## config.mk

```make
export PLATFORM = asap7
export DESIGN_NAME = mac_array
export DESIGN_NICKNAME = d
export VERILOG_FILES = /design/src/rtl/mac_array_pkg.sv /design/src/rtl/mac_array_lane.sv /design/src/rtl/mac_array.sv
export SDC_FILE = /design/constraint.sdc
export NUM_CORES = 1
export LEC_CHECK = 0
export ABC_CLOCK_PERIOD_IN_PS = 1350
export BUFFER_PORTS_ARGS = -buffer_cell BUFx4_ASAP7_75t_R
export CAP_MARGIN = 20
export CORE_MARGIN = 3
export CORE_UTILIZATION = 55
export CORNER = BC
export CTS_BUF_LIST = BUFx16f_ASAP7_75t_R
export CTS_CLUSTER_DIAMETER = 20
export DETAILED_ROUTE_END_ITERATION = 8
export PLACE_DENSITY = 0.84
export SLEW_MARGIN = 15
export SYNTH_ARGS = -nofsm -noshare
export SYNTH_HDL_FRONTEND = slang
export SYNTH_SLANG_ARGS = --single-unit
```

## constraint.sdc

```tcl
# times in ps, capacitances in fF
create_clock -name clk -period 1350 [get_ports clk]
set_input_delay 67.5 -clock clk [delete_from_list [all_inputs] [get_ports clk]]
set_output_delay 67.5 -clock clk [all_outputs]
set_load 3 [all_outputs]
```

## src/rtl/mac_array_pkg.sv

```systemverilog
// mac_array_pkg: shared types and helpers for the multi-lane MAC engine.
//   state_e      - engine control states (IDLE, RUN, FLUSH, DONE)
//   wide_t       - 64-bit scratch type; products and accumulators must fit in it
//   ext_product  - sign- or zero-extends a product of prod_width bits
//   sat_max/min  - saturation limits for an accumulator of w bits
package mac_array_pkg;

    typedef enum logic [1:0] {IDLE, RUN, FLUSH, DONE} state_e;

    localparam int unsigned MAX_W = 64;
    typedef logic [MAX_W-1:0] wide_t;

    // Callers truncate the result to their accumulator width.
    function automatic wide_t ext_product(input wide_t product, input int unsigned prod_width,
                                          input logic is_signed);
        wide_t upper;
        wide_t msb;
        upper = ~wide_t'(0) << prod_width;
        msb   = product >> (prod_width - 1);
        if (is_signed && msb[0]) return product | upper;
        else                     return product & ~upper;
    endfunction

    // Largest representable value: all ones (unsigned) or 0111..1 (signed).
    function automatic wide_t sat_max(input int unsigned w, input logic is_signed);
        wide_t ones;
        ones = ~wide_t'(0) >> (MAX_W - w);
        return is_signed ? (ones >> 1) : ones;
    endfunction

    // Smallest representable value: zero (unsigned) or 1000..0 (signed).
    function automatic wide_t sat_min(input int unsigned w, input logic is_signed);
        return is_signed ? (wide_t'(1) << (w - 1)) : '0;
    endfunction

endpackage

```

## src/rtl/mac_array_lane.sv

```systemverilog
// mac_lane: one MAC channel - product register (stage 1) and accumulator (stage 2).
// Optional macro MAC_ARRAY_SAT_EN: saturating accumulation plus a sticky ovf_o flag.
// Ports:
//   clk, rst         clock, synchronous active-high reset
//   clr_i            abort: clears product, product-valid, accumulator (and ovf_o)
//   start_i          burst start: zeroes the accumulator (and ovf_o)
//   beat_i           an operand beat is accepted this cycle
//   a_i, b_i         operands
//   acc_o            accumulator value
//   ovf_o            sticky saturation flag (MAC_ARRAY_SAT_EN only)
module mac_lane
    import mac_array_pkg::*;
#(
    parameter int DATA_WIDTH = 8,
    parameter int ACC_WIDTH  = 24,
    parameter int SIGNED     = 0
) (
    input  logic                  clk,
    input  logic                  rst,
    input  logic                  clr_i,
    input  logic                  start_i,
    input  logic                  beat_i,
    input  logic [DATA_WIDTH-1:0] a_i,
    input  logic [DATA_WIDTH-1:0] b_i,
    output logic [ACC_WIDTH-1:0]  acc_o
`ifdef MAC_ARRAY_SAT_EN
    ,
    output logic                  ovf_o
`endif
);

    localparam int PW = 2 * DATA_WIDTH;

    logic [PW-1:0]        prod_q, prod_d;
    logic                 prod_valid_q, prod_valid_d;
    logic [ACC_WIDTH-1:0] acc_q, acc_d;
    logic [ACC_WIDTH-1:0] prod_ext;
    logic [ACC_WIDTH-1:0] sum;
`ifdef MAC_ARRAY_SAT_EN
    logic                 ovf_q, ovf_d;
    logic                 carry;
    logic                 overflow;
    logic [ACC_WIDTH-1:0] limit;
`endif

    always_comb begin
        // NOTE: every signal written here gets a default first, so no path can infer a latch.
        prod_d       = prod_q;
        prod_valid_d = beat_i;
        acc_d        = acc_q;
        // Operands are widened to PW before multiplying so the full product is kept.
        if (beat_i) begin
            prod_d = (SIGNED != 0) ? PW'(PW'($signed(a_i)) * PW'($signed(b_i)))
                                   : PW'(PW'(a_i) * PW'(b_i));
        end
        prod_ext = ACC_WIDTH'(ext_product(wide_t'(prod_q), PW, SIGNED != 0));
`ifdef MAC_ARRAY_SAT_EN
        ovf_d        = ovf_q;
        {carry, sum} = {1'b0, acc_q} + {1'b0, prod_ext};
        if (SIGNED != 0) begin
            // Signed overflow: both addends share a sign that the sum does not.
            overflow = (acc_q[ACC_WIDTH-1] == prod_ext[ACC_WIDTH-1]) &&
                       (sum[ACC_WIDTH-1] != acc_q[ACC_WIDTH-1]);
            limit    = acc_q[ACC_WIDTH-1] ? ACC_WIDTH'(sat_min(ACC_WIDTH, 1'b1))
                                          : ACC_WIDTH'(sat_max(ACC_WIDTH, 1'b1));
        end else begin
            overflow = carry;
            limit    = ACC_WIDTH'(sat_max(ACC_WIDTH, 1'b0));
        end
        if (prod_valid_q) begin
            acc_d = overflow ? limit : sum;
            ovf_d = ovf_q | overflow;
        end
`else
        sum = acc_q + prod_ext;
        if (prod_valid_q) acc_d = sum;
`endif
        if (clr_i) begin
            prod_d       = '0;
            prod_valid_d = 1'b0;
            acc_d        = '0;
`ifdef MAC_ARRAY_SAT_EN
            ovf_d        = 1'b0;
`endif
        end else if (start_i) begin
            acc_d = '0;
`ifdef MAC_ARRAY_SAT_EN
            ovf_d = 1'b0;
`endif
        end
    end

    always_ff @(posedge clk) begin
        // NOTE: sequential state uses non-blocking assignments so every flop samples pre-edge values.
        if (rst) begin
            // NOTE: the datapath registers are reset too, so c_out reads zero straight out of reset.
            prod_q       <= '0;
            prod_valid_q <= 1'b0;
            acc_q        <= '0;
`ifdef MAC_ARRAY_SAT_EN
            ovf_q        <= 1'b0;
`endif
        end else begin
            prod_q       <= prod_d;
            prod_valid_q <= prod_valid_d;
            acc_q        <= acc_d;
`ifdef MAC_ARRAY_SAT_EN
            ovf_q        <= ovf_d;
`endif
        end
    end

    assign acc_o = acc_q;
`ifdef MAC_ARRAY_SAT_EN
    assign ovf_o = ovf_q;
`endif

endmodule

```

## src/rtl/mac_array.sv

```systemverilog
// mac_array: LANES-wide pipelined multiply-accumulate engine with burst input and
// valid/ready result output. Holds the shared FSM, beat counter and handshakes.
// Optional macro MAC_ARRAY_SAT_EN: saturating lanes plus the ovf output port.
// Ports:
//   clk, rst              clock, synchronous active-high reset
//   clr                   synchronous abort back to IDLE
//   start, len            begin a burst of len beats (IDLE only)
//   in_valid, in_ready    operand beat handshake; a_in/b_in carry LANES operands
//   out_valid, out_ready  result handshake; c_out carries LANES accumulators
//   busy                  engine not in IDLE
//   ovf                   per-lane sticky saturation flag (MAC_ARRAY_SAT_EN only)
module mac_array
    import mac_array_pkg::*;
#(
    parameter int DATA_WIDTH = 8,
    parameter int LANES      = 4,
    parameter int ACC_WIDTH  = 3 * DATA_WIDTH,
    parameter int LEN_WIDTH  = 8,
    parameter int SIGNED     = 0
) (
    input  logic                        clk,
    input  logic                        rst,
    input  logic                        clr,
    input  logic                        start,
    input  logic [LEN_WIDTH-1:0]        len,
    input  logic                        in_valid,
    output logic                        in_ready,
    input  logic [LANES*DATA_WIDTH-1:0] a_in,
    input  logic [LANES*DATA_WIDTH-1:0] b_in,
    output logic                        out_valid,
    input  logic                        out_ready,
    output logic [LANES*ACC_WIDTH-1:0]  c_out,
    output logic                        busy
`ifdef MAC_ARRAY_SAT_EN
    ,
    output logic [LANES-1:0]            ovf
`endif
);

    state_e               state_q, state_d;
    logic [LEN_WIDTH-1:0] len_q, len_d;
    logic [LEN_WIDTH-1:0] cnt_q, cnt_d;
    logic                 in_ready_q, in_ready_d;
    logic                 out_valid_q, out_valid_d;
    logic                 busy_q, busy_d;
    logic                 accept;
    logic                 lane_start;

    assign accept     = in_valid && in_ready_q;
    assign lane_start = (state_q == IDLE) && start && !clr;

    always_comb begin
        state_d = state_q;
        len_d   = len_q;
        cnt_d   = cnt_q;
        case (state_q)
            IDLE: begin
                if (start) begin
                    len_d   = len;
                    cnt_d   = '0;
                    state_d = (len == '0) ? DONE : RUN;
                end
            end
            RUN: begin
                if (accept) begin
                    cnt_d = cnt_q + LEN_WIDTH'(1);
                    if (cnt_q == len_q - LEN_WIDTH'(1)) state_d = FLUSH;
                end
            end
            FLUSH:   state_d = DONE;   // last product lands in the accumulators
            DONE:    if (out_ready) state_d = IDLE;
            default: state_d = IDLE;
        endcase
        if (clr) begin
            state_d = IDLE;
            cnt_d   = '0;
        end
        // Handshake outputs are registered, decoded from the next state.
        in_ready_d  = (state_d == RUN);
        out_valid_d = (state_d == DONE);
        busy_d      = (state_d != IDLE);
    end

    always_ff @(posedge clk) begin
        if (rst) begin
            state_q     <= IDLE;
            len_q       <= '0;
            cnt_q       <= '0;
            in_ready_q  <= 1'b0;
            out_valid_q <= 1'b0;
            busy_q      <= 1'b0;
        end else begin
            state_q     <= state_d;
            len_q       <= len_d;
            cnt_q       <= cnt_d;
            in_ready_q  <= in_ready_d;
            out_valid_q <= out_valid_d;
            busy_q      <= busy_d;
        end
    end

    assign in_ready  = in_ready_q;
    assign out_valid = out_valid_q;
    assign busy      = busy_q;

    for (genvar i = 0; i < LANES; i++) begin : g_lane
        mac_lane #(
            .DATA_WIDTH(DATA_WIDTH),
            .ACC_WIDTH (ACC_WIDTH),
            .SIGNED    (SIGNED)
        ) u_lane (
            .clk    (clk),
            .rst    (rst),
            .clr_i  (clr),
            .start_i(lane_start),
            .beat_i (accept),
            .a_i    (a_in[i*DATA_WIDTH +: DATA_WIDTH]),
            .b_i    (b_in[i*DATA_WIDTH +: DATA_WIDTH]),
            .acc_o  (c_out[i*ACC_WIDTH +: ACC_WIDTH])
`ifdef MAC_ARRAY_SAT_EN
            ,
            .ovf_o  (ovf[i])
`endif
        );
    end

endmodule

```

==> results.sh, run 1 <==
export IMPL_finish_cell_count_without_fillers=2472
export IMPL_floorplan_die_area_um2=778
export IMPL_syn_area_per_cell_um2=0.120
export IMPL_synth_net_count=2434
export IMPL_min_delay_path_class="input port to register"
export IMPL_cp_common_cell="FAx1_ASAP7_75t_R"
export IMPL_overflow=0
export IMPL_slew_limit_headroom=0.372
export IMPL_drv_max_cap_violation_count=0
export IMPL_timing_final_setup_violations=0
export IMPL_h_tree_depth=4
export IMPL_most_frequent_cell_after_synthesis="INVx1_ASAP7_75t_R"
export IMPL_timing_final_crit_share=0.369
export IMPL_ys_seq_area_frac=0.201
export IMPL_post_synth_main_area_contributors="DFFHQNx1_ASAP7_75t_R (20%), FAx1_ASAP7_75t_R (12%), XNOR2x2_ASAP7_75t_R (11%)"
export IMPL_timing_setup_tns_ps=0
export IMPL_mappedNetlistArea_um2=263
export IMPL_dp_hpwl_um=4160
export IMPL_routed_wl_um=5110
export IMPL_grt_setup_unrepaired="no"
export IMPL_clock_latency_at_the_later_pin_of_the_worst_skew_pair_ps=56
export IMPL_final_nets=2534
export IMPL_outcome="completed"
export IMPL_std_cell_rows=80
export IMPL_synth_top_cells_by_count="INVx1_ASAP7_75t_R (354), AND2x2_ASAP7_75t_R (302), DFFHQNx1_ASAP7_75t_R (182), XNOR2x2_ASAP7_75t_R (173), FAx1_ASAP7_75t_R (157)"
export IMPL_initial_utilization=0.559
export IMPL_timing_fmax_mhz=2010
export IMPL_final_setup_skew_ps=12.2
export IMPL_layout_area_overhead_vs_synth_pct=9.03
export IMPL_critical_path_slowest_cell="FAx1_ASAP7_75t_R"
export IMPL_clock_tree_from_tritoncts="built"
export IMPL_route_detailed_wl_per_inst_um=2.07
export IMPL_synthDistinctLibCells=44
export IMPL_place_port_buffers=176
export IMPL_timing_final_hold_violations=0
export IMPL_die_h_um=27.9
export IMPL_layout_min_cycle_time_ps=498
export IMPL_asr_flop_ratio_synth=0
export IMPL_critical_path_class="input port to register"
export IMPL_grt_max_degree=68
export IMPL_worst_endpoint_arrival_ps=541
export IMPL_clock_tree_root_cell="BUFx16f_ASAP7_75t_R"
export IMPL_num_vias=17900
export IMPL_report_final_slew_viol_count=0
export IMPL_io_pin_count=177
export IMPL_cp_buffers_inverters=4
export IMPL_grt_first_pass_wirelength_um=8320
export IMPL_power_leakage_nw=216
export IMPL_first_global_vias=17200
export IMPL_antenna_cells=0
export IMPL_chipWidth_um=27.9
export IMPL_design_core_area_um2=471
export IMPL_cts_reportedPaths_clkPinSlew_ps=11
export IMPL_clk_path_buf_depth=2
export IMPL_first_iter_violations=350
export IMPL_track_usage=0.0805
export IMPL_postCtsResizedCells=0
export IMPL_synthesis_yosys_warnings=1
export IMPL_synth_largest_area_cell="DFFHQNx1_ASAP7_75t_R"
export IMPL_endpoint_required_time_on_the_critical_path_ps=1393
export IMPL_setup_worst_path_end_class="register"
export IMPL_ant_nets=0
export IMPL_synth_seq_cells=182
export IMPL_cellPowerDensity_nw_per_um2=3330
export IMPL_timing_critical_path_cells="BUFx4, AND2x2, AND3x1, FAx1, XOR2x2, FAx1, INVx1, FAx1, INVx1, FAx1, INVx1, FAx1, MAJx2, MAJx2, MAJx2, OAI21x1, OA211x2, AO221x1, MAJx2, AO21x1, OA211x2"
export IMPL_drive_gt1_frac=0.459
export IMPL_cts_buffers_inserted=17
export IMPL_cpLargestDelayFamily="adder cells"
export IMPL_drt_vias_per_instance=7.24
export IMPL_vdd_ir_drop_max_mv=2.57
export IMPL_max_stage_delay_ps=49
export IMPL_synth_top_area_share=0.201
export IMPL_worst_slew_pin_transition_ps=201
export IMPL_detail_route_first_pass_iterations=4
export IMPL_worstPathMaxFanout=8
export IMPL_synth_ff_type="DFFHQNx1_ASAP7_75t_R"
export IMPL_startpoint_type="input port"
export IMPL_cts_repair_timing_setup_buffer_count=0
export IMPL_dp_cells=2440
export IMPL_cts_sinks=182
export IMPL_remaining_drc_errors=0
export IMPL_netlist_instances=2199
export IMPL_hold_buffers=0
export IMPL_finalWeightedCongestion=0.567
export IMPL_layout_filler_cells=2318
==> layout by cell type, fill, tap and decap left out, types with 10 or more instances in the layout <==
| cell | n |
|---|---|
| MAJx2_ASAP7_75t_R | 100 |
| OA21x2_ASAP7_75t_R | 40 |
| INVx1_ASAP7_75t_R | 356 |
| OR2x2_ASAP7_75t_R | 56 |
| AND2x2_ASAP7_75t_R | 302 |
| AO21x1_ASAP7_75t_R | 60 |
| DFFHQNx1_ASAP7_75t_R | 181 |
| NAND2x1_ASAP7_75t_R | 111 |
| BUFx16f_ASAP7_75t_R | 20 |
| OR3x1_ASAP7_75t_R | 81 |
| XNOR2x2_ASAP7_75t_R | 173 |
| OA22x2_ASAP7_75t_R | 10 |
| AND3x1_ASAP7_75t_R | 90 |
| OR4x1_ASAP7_75t_R | 16 |
| NOR2x1_ASAP7_75t_R | 66 |
| OA211x2_ASAP7_75t_R | 87 |
| FAx1_ASAP7_75t_R | 157 |
| OAI21x1_ASAP7_75t_R | 66 |
| BUFx4_ASAP7_75t_R | 176 |
| XOR2x2_ASAP7_75t_R | 57 |
| AOI21x1_ASAP7_75t_R | 18 |
==> where the power goes <==
group	internal, mW	leakage [nW]	total, mW	switching, mW
registers	0.207	30.1	0.210	0.00332
logic	0.282	179	0.511	0.229
clock network	0.141	7.29	0.236	0.0947
==> state kept, by name, indices dropped and copies added, names as in the netlist <==
| signal | count |
|---|---|
| g_lane.u_lane.prod_q | 64 |
| g_lane.u_lane.prod_valid_q | 1 |
| g_lane.u_lane.acc_o | 96 |
| busy | 1 |
| in_ready | 1 |
| out_valid | 1 |
| len_q | 8 |
| state_q | 2 |
| cnt_q | 8 |
==> per-stage QoR <==
| stage | utilization | setup slack, ps | power, mW | area [um^2] | hold WS [ps] |
|---|---|---|---|---|---|
| floorplan | - | 816 | 0.692 | 263 | 39.4 |
| global placement | 0.592 | 801 | 0.721 | 279 | 41.1 |
| detailed placement | 0.592 | 797 | 0.728 | 279 | 41.9 |
| CTS | 0.610 | 853 | 0.960 | 287 | 38.4 |
| global route | 0.610 | 836 | 0.988 | 287 | 35.4 |
| finish | 0.610 | 852 | 0.957 | 287 | 38.7 |
==> worst register-to-register path, stage by stage, from the launching register on <==
cell	delay, ps
DFFHQNx1_ASAP7_75t_R	48
NOR2x1_ASAP7_75t_R	16
FAx1_ASAP7_75t_R	21
MAJx2_ASAP7_75t_R	25
MAJx2_ASAP7_75t_R	22
MAJx2_ASAP7_75t_R	22
MAJx2_ASAP7_75t_R	24
MAJx2_ASAP7_75t_R	22
MAJx2_ASAP7_75t_R	19
INVx1_ASAP7_75t_R	9
FAx1_ASAP7_75t_R	19
MAJx2_ASAP7_75t_R	27
OA221x2_ASAP7_75t_R	24
OA22x2_ASAP7_75t_R	22
MAJx2_ASAP7_75t_R	21
MAJx2_ASAP7_75t_R	23
OA21x2_ASAP7_75t_R	25
OR5x1_ASAP7_75t_R	41
XNOR2x1_ASAP7_75t_R	18
AND2x2_ASAP7_75t_R	14
==> final timing paths <==
kind | from | end | slack, ps | cells past startpoint
worst max-delay path | b_in[3] | g_lane[0].u_lane.prod_q[15] | 852 | 21
worst max register to register | g_lane[1].u_lane.acc_o[0] | g_lane[1].u_lane.acc_o[23] | 885 | 19
worst min register to register | g_lane[1].u_lane.acc_o[18] | g_lane[1].u_lane.acc_o[18] | 42 | 1
worst min-delay path | len[7] | len_q[7] | 39 | 2
==> logic make-up after synthesis <==
logic type	after synthesis	share of synthesized area
simple gates	747	0.253
buf+inv	455	0.0873
compound gates	324	0.145
fa+ha+maj	257	0.171
xor+xnor	234	0.143
flops	182	0.201
==> final cells by class <==
type                            count  area [um^2]  share of cell area
Sequential cell                   182         53.1               0.185
Timing Repair Buffer              182         18.5              0.0644
Tap cell                          160         4.67              0.0162
Clock inverter                     12         1.66             0.00579
Clock buffer                       20         6.42              0.0223
Inverter                          354         15.5              0.0539
Multi-Input combinational cell   1562          187               0.653
==> metal layers <==
layer	part of all wire	wire length, um	global-route usage	up-vias
M7	0	0	0	-
M6	0	0	0	2
M5	0.034	176	0.0197	2
M4	0.11	567	0.0299	130
M3	0.49	2530	0.163	879
M2	0.36	1840	0.178	10000
M1	-	-	-	6872
(Power assumes the default switching activity.)
==> inputs of run 2 (changes only) <==
--- a/config.mk
+++ b/config.mk
@@ -5,7 +5,8 @@
 export SDC_FILE = /design/constraint.sdc
 export NUM_CORES = 1
 export LEC_CHECK = 0
-export ABC_CLOCK_PERIOD_IN_PS = 1350
+export ABC_AREA = 1
+export ABC_CLOCK_PERIOD_IN_PS = 510
 export BUFFER_PORTS_ARGS = -buffer_cell BUFx4_ASAP7_75t_R
 export CAP_MARGIN = 20
 export CORE_MARGIN = 3
==> constraint.sdc (replaced) <==
# times in ps, capacitances in fF
create_clock -name clk -period 510 [get_ports clk]
set_input_delay 25.5 -clock clk [delete_from_list [all_inputs] [get_ports clk]]
set_output_delay 25.5 -clock clk [all_outputs]
set_load 3 [all_outputs]
==> run 2 against run 1 <==
Against the previous run: register-to-register slack got worse by 800 ps; critical path depth increased by 2; largest cell class unchanged; largest power group unchanged; worst setup slack got worse by 760 ps; critical path type is now register to register; sequential power increased to 2.6 times the previous value.
==> results.sh, run 2 <==
export IMPL_outcome="completed"
export IMPL_timing_fmax_mhz=2370
export IMPL_cp_buffers_inverters=2
export IMPL_most_frequent_cell_after_synthesis="INVx1_ASAP7_75t_R"
export IMPL_drive_gt1_frac=0.401
export IMPL_place_port_buffers=176
export IMPL_endpoint_required_time_on_the_critical_path_ps=549
export IMPL_first_global_vias=17700
export IMPL_total_switching_power_uw=918
export IMPL_mappedNetlistArea_um2=269
export IMPL_max_stage_delay_ps=45
export IMPL_synthDistinctLibCells=40
export IMPL_route_detailed_wl_per_inst_um=1.96
export IMPL_regToRegEndpoint="g_lane[1].u_lane.acc_o[19]"
export IMPL_hold_worst_slack_ps=7.94
export IMPL_intPower_mw=1.59
export IMPL_whs_endpoint="len_q[0]"
export IMPL_worst_hold_path_num_cells=3
export IMPL_post_route_worst_setup_slack_ps=88.4
export IMPL_critical_path_slowest_cell="DFFHQNx1_ASAP7_75t_R"
export IMPL_track_usage=0.0813
export IMPL_post_synth_main_area_contributors="DFFHQNx1_ASAP7_75t_R (20%), FAx1_ASAP7_75t_R (12%), XOR2x2_ASAP7_75t_R (11%)"
export IMPL_min_delay_path_class="input port to register"
export IMPL_r2r_slack_ps=88
export IMPL_synth_largest_area_cell="DFFHQNx1_ASAP7_75t_R"
export IMPL_cts_sinks=182
export IMPL_worstPathMaxFanout=5
export IMPL_synth_net_count=2601
export IMPL_synth_top_cells_by_count="INVx1_ASAP7_75t_R (466), AND2x2_ASAP7_75t_R (320), XOR2x2_ASAP7_75t_R (185), DFFHQNx1_ASAP7_75t_R (182), NOR2x1_ASAP7_75t_R (178)"
export IMPL_design_core_area_um2=476
export IMPL_h_tree_depth=4
export IMPL_grt_setup_unrepaired="no"
export IMPL_worst_endpoint_arrival_ps=461
export IMPL_timing_critical_path_cells="NOR2x1, FAx1, INVx1, OA21x2, OAI22x1, NOR2x1, OAI22x1, OA21x2, AOI21x1, MAJx2, FAx1, INVx1, OA21x2, OA21x2, AOI21x1, NOR2x1, OA21x2, NAND2x1, AOI21x1, NAND2x1, NOR2x1, AOI21x1, OA21x2"
export IMPL_cp_common_cell="OA21x2_ASAP7_75t_R"
export IMPL_clock_tree_from_tritoncts="built"
export IMPL_remaining_drc_errors=0
export IMPL_max_reg_flops=96
export IMPL_synth_seq_cells=182
export IMPL_die_h_um=28.1
export IMPL_seq_power_share=0.221
export IMPL_clock_tree_root_cell="BUFx16f_ASAP7_75t_R"
export IMPL_layout_min_cycle_time_ps=422
export IMPL_syn_area_per_cell_um2=0.114
export IMPL_ys_seq_area_frac=0.198
export IMPL_drt_vias_per_instance=6.75
export IMPL_power_share_switching=0.365
export IMPL_finalWeightedCongestion=0.571
export IMPL_clk_path_buf_depth=2
export IMPL_clkPwrFrac=0.259
export IMPL_layout_cells_most_common_list="INVx1_ASAP7_75t_R (463), AND2x2_ASAP7_75t_R (320), XOR2x2_ASAP7_75t_R (185)"
export IMPL_asr_flop_ratio_synth=0
export IMPL_detail_route_first_pass_iterations=4
export IMPL_initial_utilization=0.564
export IMPL_overflow=0
export IMPL_cts_reportedPaths_clkPinSlew_ps=14
export IMPL_critical_path_class="register to register"
export IMPL_layout_area_overhead_vs_synth_pct=9.70
export IMPL_p_comb_frac=0.520
export IMPL_timing_final_setup_violations=0
export IMPL_dp_hpwl_um=4320
export IMPL_floorplan_die_area_um2=790
export IMPL_vdd_ir_drop_max_mv=7.76
export IMPL_hold_path_startpoint="len[0]"
export IMPL_grt_max_degree=66
export IMPL_std_cell_rows=80
export IMPL_critical_path_reg2reg_startpoint="g_lane[1].u_lane.prod_q[0]"
export IMPL_power_leakage_nw=219
export IMPL_slew_limit_headroom=0.181
export IMPL_antenna_cells=0
export IMPL_startpoint_type="register"
export IMPL_dpl_worst_slack_ps=66.2
export IMPL_most_common_library_cell_in_the_layout_ignoring_fill_and_taps="INVx1_ASAP7_75t_R"
export IMPL_first_iter_violations=403
export IMPL_clock_latency_at_the_later_pin_of_the_worst_skew_pair_ps=50
export IMPL_routed_wl_um=5210
export IMPL_report_final_slew_viol_count=0
export IMPL_synth_top_area_share=0.198
export IMPL_synth_ff_type="DFFHQNx1_ASAP7_75t_R"
export IMPL_cellPowerDensity_nw_per_um2=8520
export IMPL_timing_final_crit_share=0.827
export IMPL_timing_final_hold_violations=0
export IMPL_r2r_cells=23
export IMPL_io_pin_count=177
export IMPL_timing_setup_tns_ps=0
export IMPL_grt_first_pass_wirelength_um=8570
export IMPL_worst_slew_pin_transition_ps=262
export IMPL_cts_buffers_inserted=17
export IMPL_setup_worst_path_end_class="register"
export IMPL_chipWidth_um=28.1
export IMPL_synthesis_yosys_warnings=1
export IMPL_drv_max_cap_violation_count=0
export IMPL_num_vias=17900
export IMPL_cpLargestDelayFamily="compound AO/OA/AOI/OAI gates"
export IMPL_cts_repair_timing_setup_buffer_count=0
export IMPL_ant_nets=0
export IMPL_final_setup_skew_ps=6.26
export IMPL_final_nets=2720
export IMPL_netlist_instances=2366
-- run 2: cell count changes after synthesis, moves of 27 or more --
cell                 previous run  this run
AND3x1_ASAP7_75t_R             90        52
AO21x1_ASAP7_75t_R             60       142
AOI21x1_ASAP7_75t_R            18        85
INVx1_ASAP7_75t_R             354       466
MAJx2_ASAP7_75t_R             100         9
NAND2x1_ASAP7_75t_R           112       139
NOR2x1_ASAP7_75t_R             66       178
OA211x2_ASAP7_75t_R            87        24
OA21x2_ASAP7_75t_R             40       161
OR2x2_ASAP7_75t_R              56        12
OR3x1_ASAP7_75t_R              81         3
XNOR2x2_ASAP7_75t_R           173        46
XOR2x2_ASAP7_75t_R             57       185
-- run 2: cell families (layout without fill, tap and decap cells) --
| logic type | count (synthesis) | in the layout | synth area share |
|---|---|---|---|
| xor+xnor | 236 | 236 | 0.141 |
| compound gates | 491 | 491 | 0.193 |
| simple gates | 729 | 729 | 0.242 |
| fa+ha+maj | 166 | 166 | 0.124 |
| buf+inv | 562 | 694 | 0.102 |
| flops | 182 | 182 | 0.198 |
-- run 2: power by group through the flow --
| stage | logic (mW) | clock network (mW) | registers [mW] |
|---|---|---|---|
| floorplan | 1.21 | 0 | 0.570 |
| global placement | 1.30 | 0 | 0.571 |
| detailed placement | 1.31 | 0 | 0.571 |
| CTS | 1.31 | 0.655 | 0.555 |
| global route | 1.37 | 0.675 | 0.554 |
| finish | 1.31 | 0.650 | 0.554 |
-- run 2: worst max-delay path by stage --
stage / slack [ps] / startpoint / end / cells past startpoint
final: 88 / g_lane[1].u_lane.prod_q[0] / g_lane[1].u_lane.acc_o[19] / 23
after floorplan: 88 / b_in[10] / g_lane[1].u_lane.prod_q[14] / 18
after detailed placement: 66 / b_in[10] / g_lane[1].u_lane.prod_q[14] / 18
after global placement: 72 / a_in[13] / g_lane[1].u_lane.prod_q[14] / 18
after CTS: 87 / g_lane[1].u_lane.prod_q[0] / g_lane[1].u_lane.acc_o[19] / 23
after global routing: 73 / g_lane[1].u_lane.acc_o[0] / g_lane[1].u_lane.acc_o[19] / 23
-- run 2: layout make-up --
type / count / area, um^2
Tap cell: 160 / 4.67
Fill cell: 2396 / 181
Clock buffer: 20 / 6.42
Inverter: 469 / 20.6
Timing Repair Buffer: 193 / 19.6
Sequential cell: 182 / 53.1
Clock inverter: 12 / 2.19
Multi-Input combinational cell: 1622 / 188
-- run 2: what timing repair did --
action | in CTS | in global routing
hold endpoints to repair | 8 | 0
resized for setup | 0 | 0
hold buffers | 8 | 0
-- run 2: through the flow --
step	power, mW	cells	utilization	area (um^2)
detailed placement	1.88	2618	0.600	285
floorplan	1.78	2366	-	269
finish	2.51	2658	0.619	295
global placement	1.87	2616	0.599	285
CTS	2.52	2658	0.619	295
global route	2.60	2658	0.619	295
-- run 2: layer usage --
metal  routed length, um  GRT usage  part of all wire
M3                  2600      0.168              0.50
M5                   196     0.0248             0.038
M6                     0          0                 0
M2                  1870      0.173              0.36
M7                     0          0                 0
M4                   539     0.0289              0.10
-- run 2: worst reg2reg max path: cells and delay by family (launching register included) --
| kind | cells | stage delay [ps] |
|---|---|---|
| DFF | 1 | 45 |
| buffers and inverters | 2 | 34 |
| AOI/OAI and AO/OA | 12 | 188 |
| adders and majority gates | 3 | 55 |
| and+or+nand+nor | 6 | 89 |
==> inputs of run 3 (changes only) <==
--- a/config.mk
+++ b/config.mk
@@ -5,8 +5,8 @@
 export SDC_FILE = /design/constraint.sdc
 export NUM_CORES = 1
 export LEC_CHECK = 0
-export ABC_AREA = 1
-export ABC_CLOCK_PERIOD_IN_PS = 510
+export ABC_AREA = 0
+export ABC_CLOCK_PERIOD_IN_PS = 375
 export BUFFER_PORTS_ARGS = -buffer_cell BUFx4_ASAP7_75t_R
 export CAP_MARGIN = 20
 export CORE_MARGIN = 3
@@ -15,7 +15,7 @@
 export CTS_BUF_LIST = BUFx16f_ASAP7_75t_R
 export CTS_CLUSTER_DIAMETER = 20
 export DETAILED_ROUTE_END_ITERATION = 8
-export PLACE_DENSITY = 0.84
+export PLACE_DENSITY = 0.87
 export SLEW_MARGIN = 15
 export SYNTH_ARGS = -nofsm -noshare
 export SYNTH_HDL_FRONTEND = slang
==> constraint.sdc (replaced) <==
# times in ps, capacitances in fF
create_clock -name clk -period 375 [get_ports clk]
set_input_delay 18.75 -clock clk [delete_from_list [all_inputs] [get_ports clk]]
set_output_delay 18.75 -clock clk [all_outputs]
set_load 3 [all_outputs]
==> run 3 against run 2 <==
Against the previous run: the run now ends with setup timing unresolved; core utilization up 7.1 points; register-to-register slack worse by 150 ps; die area down 1.5%; critical path depth down 4; clock power up 23%; cell area up 10%; combinational power up 82%; sequential power up 37%; power up 57%; via count up 10%; count of clock-buffer cells in the layout down 1; cell count up 6.7%; largest power group unchanged.
==> results.sh, run 3 (same netlist as run 1, synthesis figures left out) <==
export IMPL_place_port_buffers=176
export IMPL_timing_final_setup_violations=24
export IMPL_critical_path_reg2reg_startpoint="g_lane[1].u_lane.acc_o[0]"
export IMPL_worst_hold_path_num_cells=3
export IMPL_post_route_worst_setup_slack_ps=-61.2
export IMPL_floorplan_die_area_um2=778
export IMPL_timing_critical_path_to="g_lane[1].u_lane.acc_o[23]"
export IMPL_postLayoutCellArea_um2=325
export IMPL_clock_latency_at_the_later_pin_of_the_worst_skew_pair_ps=51
export IMPL_m4_wirelength_um=657
export IMPL_io_pin_count=177
export IMPL_cp_buffers_inverters=1
export IMPL_max_reg_flops=96
export IMPL_track_usage=0.0901
export IMPL_regToRegEndpoint="g_lane[1].u_lane.acc_o[23]"
export IMPL_detail_route_first_pass_iterations=4
export IMPL_drive_gt1_frac=0.535
export IMPL_routed_wl_um=5940
export IMPL_route_detailed_wl_per_inst_um=2.10
export IMPL_slew_limit_headroom=0.577
export IMPL_cts_reportedPaths_clkPinSlew_ps=10
export IMPL_drv_max_cap_violation_count=0
export IMPL_r2r_slack_ps=-61
export IMPL_placedInstanceArea_um2=304
export IMPL_antenna_cells=0
export IMPL_wl_m3_um=3220
export IMPL_most_common_library_cell_in_the_layout_ignoring_fill_and_taps="INVx1_ASAP7_75t_R"
export IMPL_layout_min_cycle_time_ps=436
export IMPL_drt_vias_per_instance=6.99
export IMPL_first_iter_violations=368
export IMPL_hold_path_startpoint="start"
export IMPL_grt_setup_unrepaired="yes"
export IMPL_outcome="finished with violations"
export IMPL_finalWeightedCongestion=0.572
export IMPL_clock_tree_from_tritoncts="built"
export IMPL_die_h_um=27.9
export IMPL_clk_path_buf_depth=2
export IMPL_startpoint_type="register"
export IMPL_vdd_ir_drop_max_mv=7.77
export IMPL_final_nets=2898
export IMPL_worst_endpoint_arrival_ps=478
export IMPL_critical_path_class="register to register"
export IMPL_timing_final_hold_violations=0
export IMPL_chipWidth_um=27.9
export IMPL_endpoint_required_time_on_the_critical_path_ps=416
export IMPL_remaining_drc_errors=0
export IMPL_overflow=0
export IMPL_layout_area_overhead_vs_synth_pct=23.4
export IMPL_worstPathMaxFanout=4
export IMPL_first_global_vias=19300
export IMPL_min_delay_path_class="input port to register"
export IMPL_worst_slew_pin_transition_ps=135
export IMPL_layout_cells_most_common_list="INVx1_ASAP7_75t_R (353), BUFx3_ASAP7_75t_R (337), AND2x2_ASAP7_75t_R (252)"
export IMPL_cp_common_cell="MAJx2_ASAP7_75t_R"
export IMPL_finish_utilization=0.690
export IMPL_max_stage_delay_ps=40
export IMPL_design_core_area_um2=471
export IMPL_h_tree_depth=4
export IMPL_cpLargestDelayFamily="adder cells"
export IMPL_clock_tree_root_cell="BUFx16f_ASAP7_75t_R"
export IMPL_timing_final_crit_share=1.16
export IMPL_worstSetupPathDepth=19
export IMPL_timing_fmax_mhz=2290
export IMPL_initial_utilization=0.559
export IMPL_dp_hpwl_um=4630
export IMPL_route_layer_m2_wl_um=1870
export IMPL_power_leakage_nw=258
export IMPL_final_setup_skew_ps=6.90
export IMPL_num_vias=19800
export IMPL_timing_critical_path_cells="NOR2x1, FAx1, MAJx2, MAJx2, MAJx2, MAJx2, MAJx2, MAJx2, INVx2, FAx1, MAJx2, OA221x2, OA22x2, MAJx2, MAJx2, OA21x2, OR5x1, XNOR2x1, AND2x2"
export IMPL_worstSetupStartpoint="g_lane[1].u_lane.acc_o[0]"
export IMPL_grt_first_pass_wirelength_um=9320
export IMPL_cts_sinks=182
export IMPL_report_final_slew_viol_count=0
export IMPL_std_cell_rows=80
export IMPL_critical_path_slowest_cell="DFFHQNx1_ASAP7_75t_R"
export IMPL_ant_nets=0
export IMPL_cellPowerDensity_nw_per_um2=12100
export IMPL_violated_checks="setup timing"
export IMPL_setup_worst_path_end_class="register"
export IMPL_grt_max_degree=65
export IMPL_cts_buffers_inserted=17
export IMPL_r2r_cells=19
## run 3: cell types whose count changed in the layout (fill, tap and decap cells not counted), moves of 77 or more
cell | before | now
AO21x1_ASAP7_75t_R | 142 | 60
BUFx3_ASAP7_75t_R | 7 | 337
INVx1_ASAP7_75t_R | 463 | 353
MAJx2_ASAP7_75t_R | 9 | 100
NOR2x1_ASAP7_75t_R | 178 | 66
OA21x2_ASAP7_75t_R | 161 | 40
OR3x1_ASAP7_75t_R | 3 | 80
XNOR2x2_ASAP7_75t_R | 46 | 173
XOR2x2_ASAP7_75t_R | 185 | 57
## run 3: stage by stage
| stage | total power, mW | instances | TNS (ps) | setup WS [ps] | hold slack, ps |
|---|---|---|---|---|---|
| after CTS | 3.87 | 2799 | -770 | -70.4 | 0.665 |
| final | 3.94 | 2835 | -820 | -61.2 | 7.47 |
| after detailed placement | 2.98 | 2711 | -2264 | -104 | 41.8 |
| after global routing | 4.05 | 2835 | -1128 | -69.3 | 5.38 |
| after floorplan | 2.50 | 2199 | -1398 | -83.3 | 23.0 |
| after global placement | 2.95 | 2711 | -1972 | -93.5 | 41.6 |
## run 3: cell type report
cell class	count	area, um^2
Multi-Input combinational cell	1562	190
Sequential cell	182	53.1
Tap cell	160	4.67
Timing Repair Buffer	546	54.5
Clock buffer	19	6.09
Inverter	354	15.5
Fill cell	2016	146
Clock inverter	12	0.904
## run 3: timing repair
item / 4_1_cts / 5_1_grt
hold buffers: 8 / 0
gates resized for setup: 102 / 35
setup endpoints to repair: 30 / 34
pin swaps: 152 / 105
setup buffers: 49 / 39
hold endpoints to repair: 8 / 0
## run 3: worst min path at each step
stage                                          to  slack [ps]
detailed placement     g_lane[1].u_lane.acc_o[18]          42
CTS                    g_lane[1].u_lane.prod_q[0]         0.7
global route                           state_q[0]           5
finish                                 state_q[0]           7
global placement       g_lane[1].u_lane.acc_o[18]          42
floorplan           g_lane[1].u_lane.prod_valid_q          23
## run 3: worst min-delay path, stage by stage
cell	delay, ps
BUFx4_ASAP7_75t_R	17
OAI21x1_ASAP7_75t_R	9
AOI211x1_ASAP7_75t_R	19
## run 3: power breakdown
group | internal (mW) | switching (mW)
Combinational | 1.43 | 0.951
Clock | 0.478 | 0.324
Sequential | 0.745 | 0.0114
Total | 2.65 | 1.29
## run 3: per-layer routing
metal / share of wire / GRT usage / up-vias
M1: - / - / 7596
M2: 0.32 / 0.180 / 11100
M3: 0.54 / 0.202 / 1010
M4: 0.11 / 0.0311 / 143
M5: 0.032 / 0.0204 / 0
M6: 0 / 0 / 0
M7: 0 / 0 / -
